<file path="src/rtl/spi_platform_designer_ram_arbiter_pkg.sv">
// Shared widths, depth and constants for the two-port RAM arbiter.
// The out-of-range check in the top is enabled by SPI_RAM_ARB_RANGE_CHECK_EN.
package spi_ram_arb_pkg;

    localparam int unsigned ADDR_W = 15;
    localparam int unsigned DATA_W = 32;
    localparam int unsigned DEPTH  = 20480;

    typedef logic port_id_t;

    localparam logic [31:0] ERR_READDATA = 32'h0000_0000;

endpackage

</file>
<file path="src/rtl/spi_platform_designer_ram_arbiter_rr.sv">
// Two-way round-robin picker: a lone requester always wins; on contention
// the port named by rr_ptr wins. The pointer itself lives in the parent.
module spi_ram_arb_rr
    import spi_ram_arb_pkg::*;
(
    input  logic [1:0] req,
    input  port_id_t   rr_ptr,
    output logic [1:0] grant
);

    always_comb begin
        grant = '0;
        if (req[0] && (!req[1] || (rr_ptr == 1'b0))) begin
            grant[0] = 1'b1;
        end else if (req[1]) begin
            grant[1] = 1'b1;
        end
    end

endmodule

</file>
<file path="src/rtl/spi_platform_designer_ram_arbiter.sv">
// Shares one single-port RAM (1-cycle read latency) between two Avalon-MM masters.
// Define SPI_RAM_ARB_RANGE_CHECK_EN to block and flag accesses at or above DEPTH.
module spi_platform_designer_ram_arbiter
    import spi_ram_arb_pkg::*;
#(
    parameter int unsigned ADDR_W = spi_ram_arb_pkg::ADDR_W,
    parameter int unsigned DATA_W = spi_ram_arb_pkg::DATA_W,
    parameter int unsigned DEPTH  = spi_ram_arb_pkg::DEPTH
) (
    input  logic                  clk,
    input  logic                  reset,
    input  logic [ADDR_W-1:0]     m0_address,
    input  logic [DATA_W/8-1:0]   m0_byteenable,
    input  logic                  m0_read,
    input  logic                  m0_write,
    input  logic [DATA_W-1:0]     m0_writedata,
    output logic                  m0_waitrequest,
    output logic [DATA_W-1:0]     m0_readdata,
    output logic                  m0_readdatavalid,
    input  logic [ADDR_W-1:0]     m1_address,
    input  logic [DATA_W/8-1:0]   m1_byteenable,
    input  logic                  m1_read,
    input  logic                  m1_write,
    input  logic [DATA_W-1:0]     m1_writedata,
    output logic                  m1_waitrequest,
    output logic [DATA_W-1:0]     m1_readdata,
    output logic                  m1_readdatavalid,
    output logic [ADDR_W-1:0]     ram_address,
    output logic [DATA_W/8-1:0]   ram_byteenable,
    output logic                  ram_chipselect,
    output logic                  ram_write,
    output logic [DATA_W-1:0]     ram_writedata,
    output logic                  ram_clken,
    input  logic [DATA_W-1:0]     ram_readdata,
    output logic                  err_flag,
    input  logic                  err_clear
);

    logic [1:0]          w_req;
    logic [1:0]          w_grant;
    port_id_t            w_sel;
    logic                w_accept;
    logic                w_is_write;
    logic                w_in_range;
    logic [ADDR_W-1:0]   w_addr;
    logic [DATA_W-1:0]   w_rdata;

    port_id_t            r_rr_ptr;
    logic                r_rd_valid;
    port_id_t            r_rd_id;
    logic                r_rd_blocked;
    logic [DATA_W-1:0]   r_rdata0;
    logic [DATA_W-1:0]   r_rdata1;

    assign w_req = {m1_read | m1_write, m0_read | m0_write};

    spi_ram_arb_rr u_rr (
        .req    (w_req),
        .rr_ptr (r_rr_ptr),
        .grant  (w_grant)
    );

    assign w_sel      = w_grant[1];
    assign w_accept   = (|w_grant) & ~reset;
    assign w_is_write = w_sel ? m1_write : m0_write;
    assign w_addr     = w_sel ? m1_address : m0_address;

    assign m0_waitrequest = reset | (w_req[0] & ~w_grant[0]);
    assign m1_waitrequest = reset | (w_req[1] & ~w_grant[1]);

`ifdef SPI_RAM_ARB_RANGE_CHECK_EN
    logic r_err;

    assign w_in_range = (32'(w_addr) < DEPTH);
    assign err_flag   = r_err;

    // A new error in the same cycle as err_clear keeps the flag set.
    always_ff @(posedge clk or posedge reset) begin
        if (reset) begin
            r_err <= 1'b0;
        end else if (w_accept && !w_in_range) begin
            r_err <= 1'b1;
        end else if (err_clear) begin
            r_err <= 1'b0;
        end
    end
`else
    logic w_unused;

    assign w_in_range = 1'b1;
    assign err_flag   = 1'b0;
    assign w_unused   = err_clear | (DEPTH == 0);
`endif

    assign ram_address    = w_addr;
    assign ram_byteenable = w_sel ? m1_byteenable : m0_byteenable;
    assign ram_writedata  = w_sel ? m1_writedata : m0_writedata;
    assign ram_chipselect = w_accept & w_in_range;
    assign ram_write      = w_accept & w_in_range & w_is_write;
    assign ram_clken      = 1'b1;

    assign w_rdata = r_rd_blocked ? DATA_W'(ERR_READDATA) : ram_readdata;

    // RAM data is only valid in the return cycle, so it is forwarded live
    // and captured for the hold value seen in later cycles.
    assign m0_readdatavalid = r_rd_valid & (r_rd_id == 1'b0);
    assign m1_readdatavalid = r_rd_valid & (r_rd_id == 1'b1);
    assign m0_readdata      = m0_readdatavalid ? w_rdata : r_rdata0;
    assign m1_readdata      = m1_readdatavalid ? w_rdata : r_rdata1;

    always_ff @(posedge clk or posedge reset) begin
        if (reset) begin
            r_rr_ptr     <= 1'b0;
            r_rd_valid   <= 1'b0;
            r_rd_id      <= 1'b0;
            r_rd_blocked <= 1'b0;
            r_rdata0     <= '0;
            r_rdata1     <= '0;
        end else begin
            if (w_accept) begin
                r_rr_ptr <= ~w_sel;
            end
            r_rd_valid <= w_accept & ~w_is_write;
            if (w_accept && !w_is_write) begin
                r_rd_id      <= w_sel;
                r_rd_blocked <= ~w_in_range;
            end
            if (m0_readdatavalid) begin
                r_rdata0 <= w_rdata;
            end
            if (m1_readdatavalid) begin
                r_rdata1 <= w_rdata;
            end
        end
    end

endmodule

</file>
<file path="config.mk">
export PLATFORM = asap7
export DESIGN_NAME = spi_platform_designer_ram_arbiter
export DESIGN_NICKNAME = d
export VERILOG_FILES = /design/src/rtl/spi_platform_designer_ram_arbiter_pkg.sv /design/src/rtl/spi_platform_designer_ram_arbiter_rr.sv /design/src/rtl/spi_platform_designer_ram_arbiter.sv
export SDC_FILE = /design/constraint.sdc
export NUM_CORES = 1
export LEC_CHECK = 0
export ABC_AREA = 1
export BUFFER_PORTS_ARGS = -buffer_cell BUFx2_ASAP7_75t_R
export CORE_ASPECT_RATIO = 1.4
export CORE_MARGIN = 1
export CORE_UTILIZATION = 30
export CORNER = WC
export DETAILED_ROUTE_END_ITERATION = 16
export PLACE_DENSITY = 0.62
export RECOVER_POWER = 25
export SYNTH_ARGS = -nofsm -noshare
export SYNTH_HDL_FRONTEND = slang
export SYNTH_SLANG_ARGS = --single-unit
</file>
<file path="constraint.sdc">
# times in ps, capacitances in fF
create_clock -name clk -period 1680 [get_ports clk]
set_input_delay 84 -clock clk [delete_from_list [all_inputs] [get_ports clk]]
set_output_delay 84 -clock clk [all_outputs]
set_load 1 [all_outputs]
</file>
== Word level (Yosys, flattened, before mapping) ==
Cells that the tools add are included.
Operators by class
  bitwise logic cells: 17
  reductions and logical operators: 6
  muxes and demuxes: 9
Operators with widths (count)
  32-bit 2-to-1 mux: 3
  15-bit 2-to-1 mux: 1
  1-bit bitwise AND: 7
  1-bit inverter: 6
  1-bit 2-to-1 mux: 4
  4-bit 2-to-1 mux: 1
  1-bit OR: 4
  1-bit logical AND: 2
  1-bit zero test: 2
  2-bit OR reduction: 1
  1-bit logical OR: 1
Storage, ports and cells
  register bits after elaboration: 67
  output and inout port bits: 123
  input port bits: 141
  word-level logic and storage cells: 37

== Longest topological paths before layout ==
Gate-level depths: netlist (run 1).
  word-level depth: 8
  gate-level depth with buffers: 7
  gate-level depth less buffers: 7

== Hierarchy ==
Synthesis (run 1) repeated with hierarchy kept, for this count alone.
Second synthesis, totals
  cells, all modules: 358
  area total of the unflattened synthesis: 51.380 um2
By module, submodules not included
  spi_platform_designer_ram_arbiter: area each 50.986 um2, cells an instance 353, times used 1, seq. area each 25.398 um2
  spi_ram_arb_rr: area each 0.394 um2, cells an instance 5, times used 1, seq. area each 0.000 um2

== Least setup slack after synthesis (run 1) ==
OpenSTA, ideal clock, no wires.
  path kind: in2out
  from: input port reset
  to: output port ram_chipselect
  data arrival time: 614.3 ps
  required time: 1596.0 ps
  stages on the path: 3
  buffers on the path: 0
  slack: 981.7 ps
  cell sequence: INVx1 OAI21x1 INVx2
On the way
  word-level cells in the longest chain between the ends: 2
Ends and longest elaborated chain
  start, declared: RTL line spi_platform_designer_ram_arbiter.sv:11  | input logic reset,
  1-bit inverter: RTL line spi_platform_designer_ram_arbiter.sv:64  | assign w_accept = (|w_grant) & ~reset;
  1-bit bitwise AND: RTL line spi_platform_designer_ram_arbiter.sv:64
  end, declared: RTL line spi_platform_designer_ram_arbiter.sv:30  | output logic ram_chipselect,
Every way passes these cells.

== Worst setup path after layout (run 1) ==
  from: register r_rr_ptr
  to: output port ram_writedata[13]
On the way
  word-level cells in the longest chain between the ends: 5
Ends and longest elaborated chain
  start, declared: RTL line spi_platform_designer_ram_arbiter.sv:48  | port_id_t r_rr_ptr;
  start signal, assigned: RTL line spi_platform_designer_ram_arbiter.sv:121  | r_rr_ptr <= ~w_sel;
  1-bit inverter: RTL line spi_platform_designer_ram_arbiter_rr.sv:13  | if (req[0] && (!req[1] || (rr_ptr == 1'b0))) begin
  1-bit logical OR: RTL line spi_platform_designer_ram_arbiter_rr.sv:13
  1-bit logical AND: RTL line spi_platform_designer_ram_arbiter_rr.sv:13
  1-bit 2-to-1 mux: RTL line spi_platform_designer_ram_arbiter_rr.sv:13
  32-bit 2-to-1 mux: RTL line spi_platform_designer_ram_arbiter.sv:97  | assign ram_writedata = w_sel ? m1_writedata : m0_writedata;
  end, declared: RTL line spi_platform_designer_ram_arbiter.sv:32  | output logic [DATA_W-1:0] ram_writedata,
Every way passes these cells.

==> results of run 1 <==
[power groups by stage]
stage | Sequential, mW | Clock [mW] | Combinational [mW]
after floorplan | 0.0655 | 0 | 0.0473
after detailed placement | 0.0661 | 0 | 0.0783
after CTS | 0.0651 | 0.0245 | 0.0785
after global routing | 0.0658 | 0.0256 | 0.0822
after global placement | 0.0657 | 0 | 0.0774
final | 0.0650 | 0.0236 | 0.0776
[how the worst max path moves through the flow]
stage                        endpoint  slack (ps)  cells after the start
finish              ram_writedata[13]         899                      7
global route        ram_writedata[15]         868                      7
CTS                 ram_writedata[15]         902                      7
detailed placement  ram_writedata[15]         965                      8
global placement    ram_writedata[13]         970                      8
floorplan              ram_chipselect         982                      3
[cells in the final DEF, fill, tap and decap left out, types with 2 or more instances in the layout]
master,instances
OAI21x1,6
BUFx2,266
DFFASRHQNx1,67
AND2x2,52
BUFx4,9
INVx1,6
NAND2x1,2
AO21x1,117
TIEHIx1,68
INVx3,3
NOR2x1,71
INVx5,2
INVx2,2
[sequential cells by signal, summed over array words and instances, names as in the netlist]
register    cells
r_rdata0       32
r_rdata1       32
r_rd_id         1
r_rd_valid      1
r_rr_ptr        1
[per-layer routing]
metal  vias to the layer above  wire [µm]
M7                           -          0
M6                           0          0
M5                           2        110
M4                         114        283
M3                         386        621
M2                        2237        426
M1                        1723          -
[worst max-delay path: stages (launching register included)]
cell and delay, ps:
DFFASRHQNx1 85, INVx1 29, OAI21x1 24, BUFx2 129, INVx2 120, BUFx2 111
AO21x1 55, BUFx2 34
[through the flow]
| step | hold WS, ps | cell area (µm²) |
|---|---|---|
| floorplan | 103 | 53.1 |
| CTS | 20.0 | 75.6 |
| finish | 23.4 | 75.5 |
| global route | 16.4 | 75.5 |
| detailed placement | 108 | 73.8 |
| global placement | 108 | 73.8 |
[cell families after synthesis]
kind of cell	after synthesis	share of synthesized area, %
flops	67	50.6
buf+inv	34	4.85
other cells	2	0.174
compound gates	124	22.0
simple gates	127	22.3
[cell type report]
cell class / instances / area (µm²) / area share (%)
multi-input combinational: 251 / 22.2 / 29.4
timing repair buffer: 267 / 19.5 / 25.8
tap: 112 / 3.27 / 4.32
sequential: 67 / 25.4 / 33.6
inverter: 8 / 0.379 / 0.502
clock inverter: 7 / 0.831 / 1.10
clock buffer: 9 / 0.919 / 1.22
tie: 69 / 3.02 / 4.00
==> flow_summary_export.csv, run 1 <==
group,metric,value,unit
grt,grt_overflow,0,
power_and_ir_drop,p_sw,0.0556,mW
synthesis,synthCells,354,
status,violations,"max-slew violations",
sta,setup-violations-final,0,
critical_path,cp-start-kind,"flip-flop",
sta,fmax,1280,MHz
detailed_routing,dr.pass1.iters,2,
min_path,hp-class,"primary input to flip-flop",
critical_path,crit_arrival,697,ps
critical_path,rr_worst_depth,6,
critical_path,r2r_end,"r_rd_id",
grt,grt_pass1_wl,2230,µm
finish,n_antenna_cell,0,
clock_network,post-cts-setup-buffers,0,
detailed_routing,antenna_left,0,
critical_path,end_kind,"output pin",
placed_design,place_ws,965,ps
clock_network,clock_path_buffers,2,
synthesis,synth.distinct_cells,15,
grt,top_usage_layer,"M3",
critical_path,crit_start,"r_rr_ptr",
finish,layout-drive-gt1-share,49.9,%
synthesis,synth-seq-cells,67,
sta,min_period_over_period,46.5,%
grt,grt_max_degree,54,
power_and_ir_drop,total_power,0.166,mW
min_path,holdCritStartpoint,"ram_readdata[5]",
grt,grt_use_m2,13.5,%
floorplanning,die_y,17.3,µm
clock_network,root_buffer,"BUFx4",
power_and_ir_drop,ir_worst_vdd,0.870,mV
run,maxCapViolations,0,
min_path,hold_depth,2,
synthesis,yosys_warnings,1,
synthesis,async_flop_share,100,%
detailed_routing,wire_per_inst,1.82,µm
synthesis,yosysSeqAreaShare,50.6,%
clock_network,cts_tree,"done",
min_path,min_to,"r_rdata0[5]",
detailed_routing,num_vias,4462,
power_and_ir_drop,p_leak,707,nW
placed_design,place_congestion,0.607,
clock_network,clk_pin_slew_worst_paths,37,ps
synthesis,synth.most_common_cell,"AO21x1",
clock_network,clk-insertion-delay-late,90,ps
finish,fill_cells,857,
detailed_routing,drt-initial-drc-count,90,
synthesis,synth_area_per_cell,0.142,µm²
detailed_routing,drc_errors,0,
synthesis,netlist.area_leader.share,50.6,%
power_and_ir_drop,internal_power,0.110,mW
floorplanning,die_x,12.9,µm
synthesis,synth_area_leaders,"DFFASRHQNx1 (51%), AO21x1 (20%), NOR2x1 (12%)",
sta,tns,0,ps
sta,max-slew-margin-rel,-57.2,%
sta,setup_ws,899,ps
floorplanning,die_area,224,µm²
critical_path,path_max_fanout,53,
critical_path,worstSetupPathType,"flip-flop to output pin",
sta,post-route-min-period,781,ps
detailed_routing,avgViaCountPerCell,5.65,
critical_path,timing.reg2reg.setup_slack,1192,ps
sta,tightest_slew,503,ps
synthesis,synth_common_cells,"AO21x1 (117), NOR2x1 (71), DFFASRHQNx1 (67)",
detailed_routing,finalWirelength,1440,µm
power_and_ir_drop,clkPwrFrac,14.2,%
grt,grtUsageTotal,7.76,%
power_and_ir_drop,powerDensity,2200,nW/µm²
power_and_ir_drop,seq_power_share,39.1,%
power_and_ir_drop,swShare,33.5,%
critical_path,critPathRequiredTime,1596,ps
floorplanning,io_pins,264,
floorplanning,start_util,30.6,%
clock_network,numCtsBuffers,9,
finish,area_growth,50.6,%
finish,fin_nets,814,
finish,fin_cells,790,
synthesis,synth-main-ff-cell,"DFFASRHQNx1",
synthesis,synth_area,50.2,µm²
grt,grt_pass1_vias,4556,
placed_design,dp_hpwl,1210,µm
grt,grt_use_m4,7.28,%
sta,hold_viol_final,0,
sta,rsz0062_at_grt,"false",
placed_design,io_buffers,260,
floorplanning,rows,56,
clock_network,postCtsResizedCells,0,
synthesis,yosysTopAreaCell,"DFFASRHQNx1",
sta,drv_slew,40,
clock_network,h-tree-depth,3,
critical_path,reg2reg_from,"r_rr_ptr",
sta,fin_worst_skew,5.86,ps
status,status,"finished with violations",
finish,post-route-util,46.0,%
power_and_ir_drop,combPwrFrac,46.7,%
grt,m3_usage,14.0,%
clock_network,holdBufCountCts,0,
floorplanning,core_area,164,µm²
placed_design,dp.cells,774,
clock_network,cts_sinks,67,
(Power assumes the default switching activity.)
==> run 2: changes to the inputs <==
--- a/config.mk
+++ b/config.mk
@@ -5,7 +5,7 @@
 export SDC_FILE = /design/constraint.sdc
 export NUM_CORES = 1
 export LEC_CHECK = 0
-export ABC_AREA = 1
+export ABC_AREA = 0
 export BUFFER_PORTS_ARGS = -buffer_cell BUFx2_ASAP7_75t_R
 export CORE_ASPECT_RATIO = 1.4
 export CORE_MARGIN = 1
==> constraint.sdc (replaced) <==
# times in ps, capacitances in fF
create_clock -name clk -period 727 [get_ports clk]
set_input_delay 36.35 -clock clk [delete_from_list [all_inputs] [get_ports clk]]
set_output_delay 36.35 -clock clk [all_outputs]
set_load 1 [all_outputs]
==> run 2 against run 1 <==
  * The flow still finishes with violations (max-slew violations)
  * Critical path type unchanged
  * Clock-buffer cell count up 1
  * Via count is 6.9% higher
  * Critical path depth fell by 1
  * First-iteration DRC count fell by 41%
  * Sequential share of layout area shrank 2.5 points
  * Worst hold slack got worse by 18 ps
  * Synthesized cell count rose by 0.28%
  * Clock skew about the same
  * Core utilization rose by 2.0 points
==> flow_summary_export.csv, run 2 <==
group,metric,value,unit
status,status,"finished with violations",
status,violations,"max-slew violations",
grt,grt_overflow,0,
clock_network,h-tree-depth,3,
critical_path,cpPeakStageDelay,116,ps
detailed_routing,finalWirelength,1480,µm
synthesis,synth.distinct_cells,19,
critical_path,r2r_end,"r_rdata0[27]",
power_and_ir_drop,p_leak,804,nW
finish,fill_cells,866,
synthesis,synth-seq-cells,67,
grt,grt_pass1_wl,2270,µm
synthesis,synthCells,355,
critical_path,slowest_stage,"DFFASRHQNx1",
synthesis,synth_area,51.6,µm²
floorplanning,die_y,17.5,µm
clock_network,clk-insertion-delay-late,92,ps
grt,grt_pass1_vias,4764,
clock_network,clk_pin_slew_worst_paths,36,ps
floorplanning,io_pins,264,
synthesis,synth_area_leaders,"DFFASRHQNx1 (49%), AO21x1 (12%), NOR2x1 (11%)",
critical_path,timing.reg2reg.setup_slack,297,ps
critical_path,critPathRequiredTime,691,ps
finish,n_antenna_cell,0,
power_and_ir_drop,powerDensity,4850,nW/µm²
critical_path,rr_worst_depth,4,
finish,largestRegisters,"r_rdata0 x32, r_rdata1 x32",
sta,min_period_over_period,79.9,%
finish,fin_nets,871,
sta,hold_viol_final,0,
placed_design,place_congestion,0.594,
detailed_routing,wl_m3,671,µm
synthesis,yosys_warnings,1,
sta,fmax,1720,MHz
critical_path,reg2reg_from,"r_rd_valid",
detailed_routing,drc_errors,0,
detailed_routing,m2_length,469,µm
synthesis,yosysSeqAreaShare,49.2,%
critical_path,crit_chain,"INVx1 > AND2x2 > BUFx5 > NOR2x1 > AO21x1 > BUFx2",
detailed_routing,drt-initial-drc-count,53,
detailed_routing,dr_wl_m4,227,µm
placed_design,place_ws,248,ps
sta,setup-violations-final,0,
clock_network,root_buffer,"BUFx4",
clock_network,cts_tree,"done",
finish,final_common_cell,"BUFx2",
detailed_routing,avgViaCountPerCell,5.62,
placed_design,io_buffers,260,
min_path,hp-class,"primary input to flip-flop",
detailed_routing,antenna_left,0,
finish,area_growth,57.8,%
clock_network,numCtsBuffers,9,
clock_network,cts_sinks,67,
run,maxCapViolations,0,
floorplanning,die_area,229,µm²
synthesis,async_flop_share,100,%
floorplanning,start_util,30.5,%
synthesis,synth_common_cells,"AO21x1 (69), DFFASRHQNx1 (67), NOR2x1 (67)",
critical_path,end_kind,"output pin",
sta,drv_slew,35,
synthesis,synth_area_per_cell,0.145,µm²
critical_path,critPathCapture,"m0_readdata[30]",
sta,tightest_slew,446,ps
sta,tns,0,ps
floorplanning,core_area,170,µm²
critical_path,cp-start-kind,"flip-flop",
critical_path,path_max_fanout,29,
floorplanning,die_x,13.1,µm
min_path,hold_depth,3,
power_and_ir_drop,total_power,0.395,mW
detailed_routing,dr.pass1.iters,2,
critical_path,crit_arrival,545,ps
grt,grtUsageTotal,7.73,%
grt,grt_max_degree,53,
synthesis,netlist.area_leader.share,49.2,%
detailed_routing,num_vias,4768,
placed_design,dp_hpwl,1200,µm
finish,layout-drive-gt1-share,61.4,%
sta,rsz0062_at_grt,"false",
clock_network,postCtsResizedCells,0,
synthesis,synth.most_common_cell,"AO21x1",
sta,timing.hold.ws,5.27,ps
sta,fin_worst_skew,5.87,ps
critical_path,worstSetupPathType,"flip-flop to output pin",
sta,post-route-min-period,581,ps
floorplanning,rows,57,
finish,final_cell_mix,"BUFx2 (322), AO21x1 (68), TIEHIx1 (68)",
sta,max-slew-margin-rel,-39.4,%
critical_path,crit_start,"r_rd_valid",
sta,setup_ws,146,ps
power_and_ir_drop,ir_worst_vdd,2.48,mV
detailed_routing,wire_per_inst,1.74,µm
synthesis,synth-main-ff-cell,"DFFASRHQNx1",
clock_network,clock_path_buffers,2,
synthesis,yosysTopAreaCell,"DFFASRHQNx1",
## run 2: layout make-up
cell class	count	area [µm²]	area share, %
Sequential cell	67	25.4	31.2
Timing Repair Buffer	325	23.8	29.2
Multi-Input combinational cell	252	23.2	28.5
Tap cell	114	3.32	4.08
Tie cell	69	3.02	3.70
Clock inverter	6	1.28	1.57
Clock buffer	10	1.12	1.38
Inverter	6	0.262	0.322
## run 2: how the worst min path moves through the flow
stage	start	to	slack (ps)
after floorplan	ram_readdata[10]	r_rdata0[10]	56
after global placement	ram_readdata[17]	r_rdata0[17]	79
after detailed placement	ram_readdata[18]	r_rdata0[18]	79
after CTS	ram_readdata[19]	r_rdata1[19]	0.2
after global routing	ram_readdata[3]	r_rdata0[3]	0.2
final	m1_write	r_rd_valid	5
## run 2: logic make-up after synthesis
group / synth area share (%)
other cells: 0.169
buf+inv: 5.67
flops: 49.2
compound gates: 23.7
simple gates: 21.2
## run 2: critical path, delay by kind of cell (launching register included)
| family | cells | cell delay [ps] |
|---|---|---|
| AND/OR/NAND/NOR | 2 | 135 |
| AO/OA/AOI/OAI | 1 | 40 |
| flip-flops | 1 | 116 |
| buffers and inverters | 3 | 152 |
## run 2: metrics by stage
stage,instances,instance area (µm²),util (%)
2_1_floorplan,422,54.6,-
3_3_place_gp,773,74.7,44.1
3_5_place_dp,773,74.7,44.1
4_1_cts,832,80.3,47.3
5_1_grt,849,81.5,48.1
6_report,849,81.5,48.1
## run 2: repair_timing
action / CTS / global route
setup buffers: 0 / 0
hold buffers: 43 / 17
endpoints found under the hold margin: 96 / 25
## run 2: where the power goes
| part | internal, mW | total [mW] | switching, mW |
|---|---|---|---|
| Clock | 0.0266 | 0.0620 | 0.0353 |
| Sequential | 0.134 | 0.150 | 0.0166 |
| Combinational | 0.104 | 0.182 | 0.0783 |
## run 2: layer usage
metal	GRT usage [%]	part of all wire (%)	vias to the layer above
M4	5.30	15	124
M3	14.9	45	403
M7	0	0	-
M1	-	-	1847
M6	0	0	0
M2	14.7	32	2394
M5	3.42	7.4	0
==> run 3: changes to the inputs <==
==> constraint.sdc (replaced) <==
# times in ps, capacitances in fF
create_clock -name clk -period 550 [get_ports clk]
set_input_delay 27.5 -clock clk [delete_from_list [all_inputs] [get_ports clk]]
set_output_delay 27.5 -clock clk [all_outputs]
set_load 1 [all_outputs]
==> run 3 against run 2 <==
  * The run still ends with max-slew violations unresolved
  * Setup slack lost 110 ps
  * Final cell count grew 1.6%
  * Global-route usage grew 0.29 points
  * Clock skew rose by 0.73 ps
  * Sequential power grew 33%
  * Register-to-register slack worse by 120 ps
  * Final area increased by 0.77%
  * First-iteration DRC count shrank 5.7%
  * Critical path depth unchanged
  * Critical path type unchanged
  * Critical endpoint is now m0_readdata[25]
  * Largest cell class unchanged
==> flow_summary_export.csv, run 3 (synthesized netlist as in run 2, its figures left out) <==
group,metric,value,unit
clock_network,h-tree-depth,3,
placed_design,place_congestion,0.599,
sta,setup_ws,32.0,ps
finish,fin_nets,885,
detailed_routing,finalWirelength,1520,µm
sta,post-route-min-period,518,ps
detailed_routing,antenna_left,0,
critical_path,cpPeakStageDelay,117,ps
floorplanning,die_area,229,µm²
clock_network,postCtsResizedCells,0,
run,maxCapViolations,0,
sta,min_period_over_period,94.2,%
sta,max-slew-margin-rel,-38.5,%
sta,tns,0,ps
finish,area_growth,59.0,%
floorplanning,start_util,30.5,%
detailed_routing,wire_per_inst,1.76,µm
sta,hold_viol_final,0,
critical_path,path_max_fanout,19,
finish,largestRegisters,"r_rdata0 x32, r_rdata1 x32",
detailed_routing,dr_wl_m4,237,µm
sta,drv_slew,34,
sta,tightest_slew,443,ps
clock_network,cts_tree,"done",
floorplanning,rows,57,
critical_path,critical_path_buf_inv_count,3,
finish,final_common_cell,"BUFx2",
finish,fill_cells,892,
status,status,"finished with violations",
grt,grt_pass1_vias,4973,
detailed_routing,dr.pass1.iters,3,
floorplanning,core_area,170,µm²
critical_path,worstSetupPathType,"flip-flop to output pin",
status,violations,"max-slew violations",
placed_design,dp_hpwl,1210,µm
sta,timing.hold.ws,11.1,ps
power_and_ir_drop,powerDensity,6330,nW/µm²
placed_design,place_ws,134,ps
critical_path,cp-start-kind,"flip-flop",
min_path,hp-class,"primary input to flip-flop",
grt,grt_max_degree,53,
clock_network,clk_pin_slew_worst_paths,36,ps
detailed_routing,wl_m3,691,µm
detailed_routing,drt-initial-drc-count,50,
floorplanning,io_pins,264,
sta,setup-violations-final,0,
critical_path,crit_arrival,490,ps
finish,layout-drive-gt1-share,61.9,%
critical_path,end_kind,"output pin",
grt,grt_overflow,0,
sta,fmax,1930,MHz
floorplanning,die_x,13.1,µm
detailed_routing,num_vias,4919,
critical_path,crit_chain,"INVx1 > AND2x2 > BUFx6f > NOR2x1 > AO21x1 > BUFx2",
detailed_routing,routed.top_layer,"M5",
sta,rsz0062_at_grt,"false",
clock_network,post-cts-setup-buffers,0,
power_and_ir_drop,p_leak,823,nW
finish,final_cell_mix,"BUFx2 (333), NOR2x1 (68), AO21x1 (68), TIEHIx1 (68), DFFASRHQNx1 (67)",
detailed_routing,drc_errors,0,
critical_path,critPathRequiredTime,523,ps
finish,post-route-util,48.4,%
clock_network,root_buffer,"BUFx4",
critical_path,critPathTopFamily,"buffers and inverters",
critical_path,slowest_stage,"DFFASRHQNx1",
sta,fin_worst_skew,6.60,ps
finish,multi_input_area,23.2,µm²
grt,grtUsageTotal,8.02,%
finish,seqCellArea,25.4,µm²
placed_design,io_buffers,260,
detailed_routing,m2_length,476,µm
floorplanning,die_y,17.5,µm
finish,n_antenna_cell,0,
detailed_routing,avgViaCountPerCell,5.70,
grt,grt_pass1_wl,2370,µm
clock_network,clock_path_buffers,2,
clock_network,clk-insertion-delay-late,91,ps
clock_network,cts_sinks,67,
power_and_ir_drop,ir_worst_vdd,3.13,mV
clock_network,numCtsBuffers,9,
[run 3: cell types whose count changed in the layout (fill, tap and decap cells not counted)]
cell,delta
BUFx8,+1
BUFx6f,+3
NOR2x2,-1
CKINVDCx5p33,-1
INVx5,+2
BUFx3,+1
INVx4,-2
INVx3,+2
BUFx10,-1
CKINVDCx6p67,-1
NOR2x1,+1
BUFx2,+11
BUFx5,-1
[run 3: worst paths after layout]
path                              start         endpoint  slack, ps  cells past startpoint
max                          r_rd_valid  m0_readdata[25]         32                      6
min                               reset         r_rr_ptr         11                      3
max reg2reg                  r_rd_valid      r_rdata0[0]        174                      4
min reg2reg                r_rdata1[10]     r_rdata1[10]        105                      2
max in group asynchronous         reset     r_rdata0[14]        179                      4
min in group asynchronous         reset         r_rr_ptr         96                      3
[run 3: per-stage QoR]
stage | instance area (µm²) | cells | power (mW)
after floorplan | 54.6 | 422 | 0.345
after global placement | 75.1 | 776 | 0.437
after detailed placement | 75.1 | 776 | 0.441
final | 82.1 | 863 | 0.520
after global routing | 82.1 | 863 | 0.542
after CTS | 82.0 | 861 | 0.524
[run 3: power by group]
group	leakage (nW)	internal [mW]	switching, mW	total (mW)
combinational	642	0.138	0.104	0.243
sequential	153	0.177	0.0221	0.199
clock	27.8	0.0331	0.0445	0.0776
total	823	0.348	0.171	0.520
[run 3: area by class of cell]
class | instances | area share, %
Clock inverter | 6 | 0.959
Timing Repair Buffer | 339 | 30.5
Tie cell | 69 | 3.68
Inverter | 6 | 0.320
Clock buffer | 10 | 1.33
Tap cell | 114 | 4.05
Sequential cell | 67 | 30.9
Multi-Input combinational cell | 252 | 28.2
[run 3: worst reg2reg max path, stage delays in order (launching register included)]
cell         delay [ps]
DFFASRHQNx1         117
INVx1                21
AND2x2               90
BUFx6f               70
AO21x1               45
[run 3: metal layers]
layer | global-route usage [%] | up-vias
M7 | 0 | -
M6 | 0 | 0
M5 | 3.44 | 0
M4 | 5.16 | 114
M3 | 15.8 | 418
M2 | 15.2 | 2512
M1 | - | 1875
[run 3: what timing repair did]
item	in CTS	in global routing
hold buffers	69	2
setup endpoints to repair	0	0
hold endpoints to repair	96	2
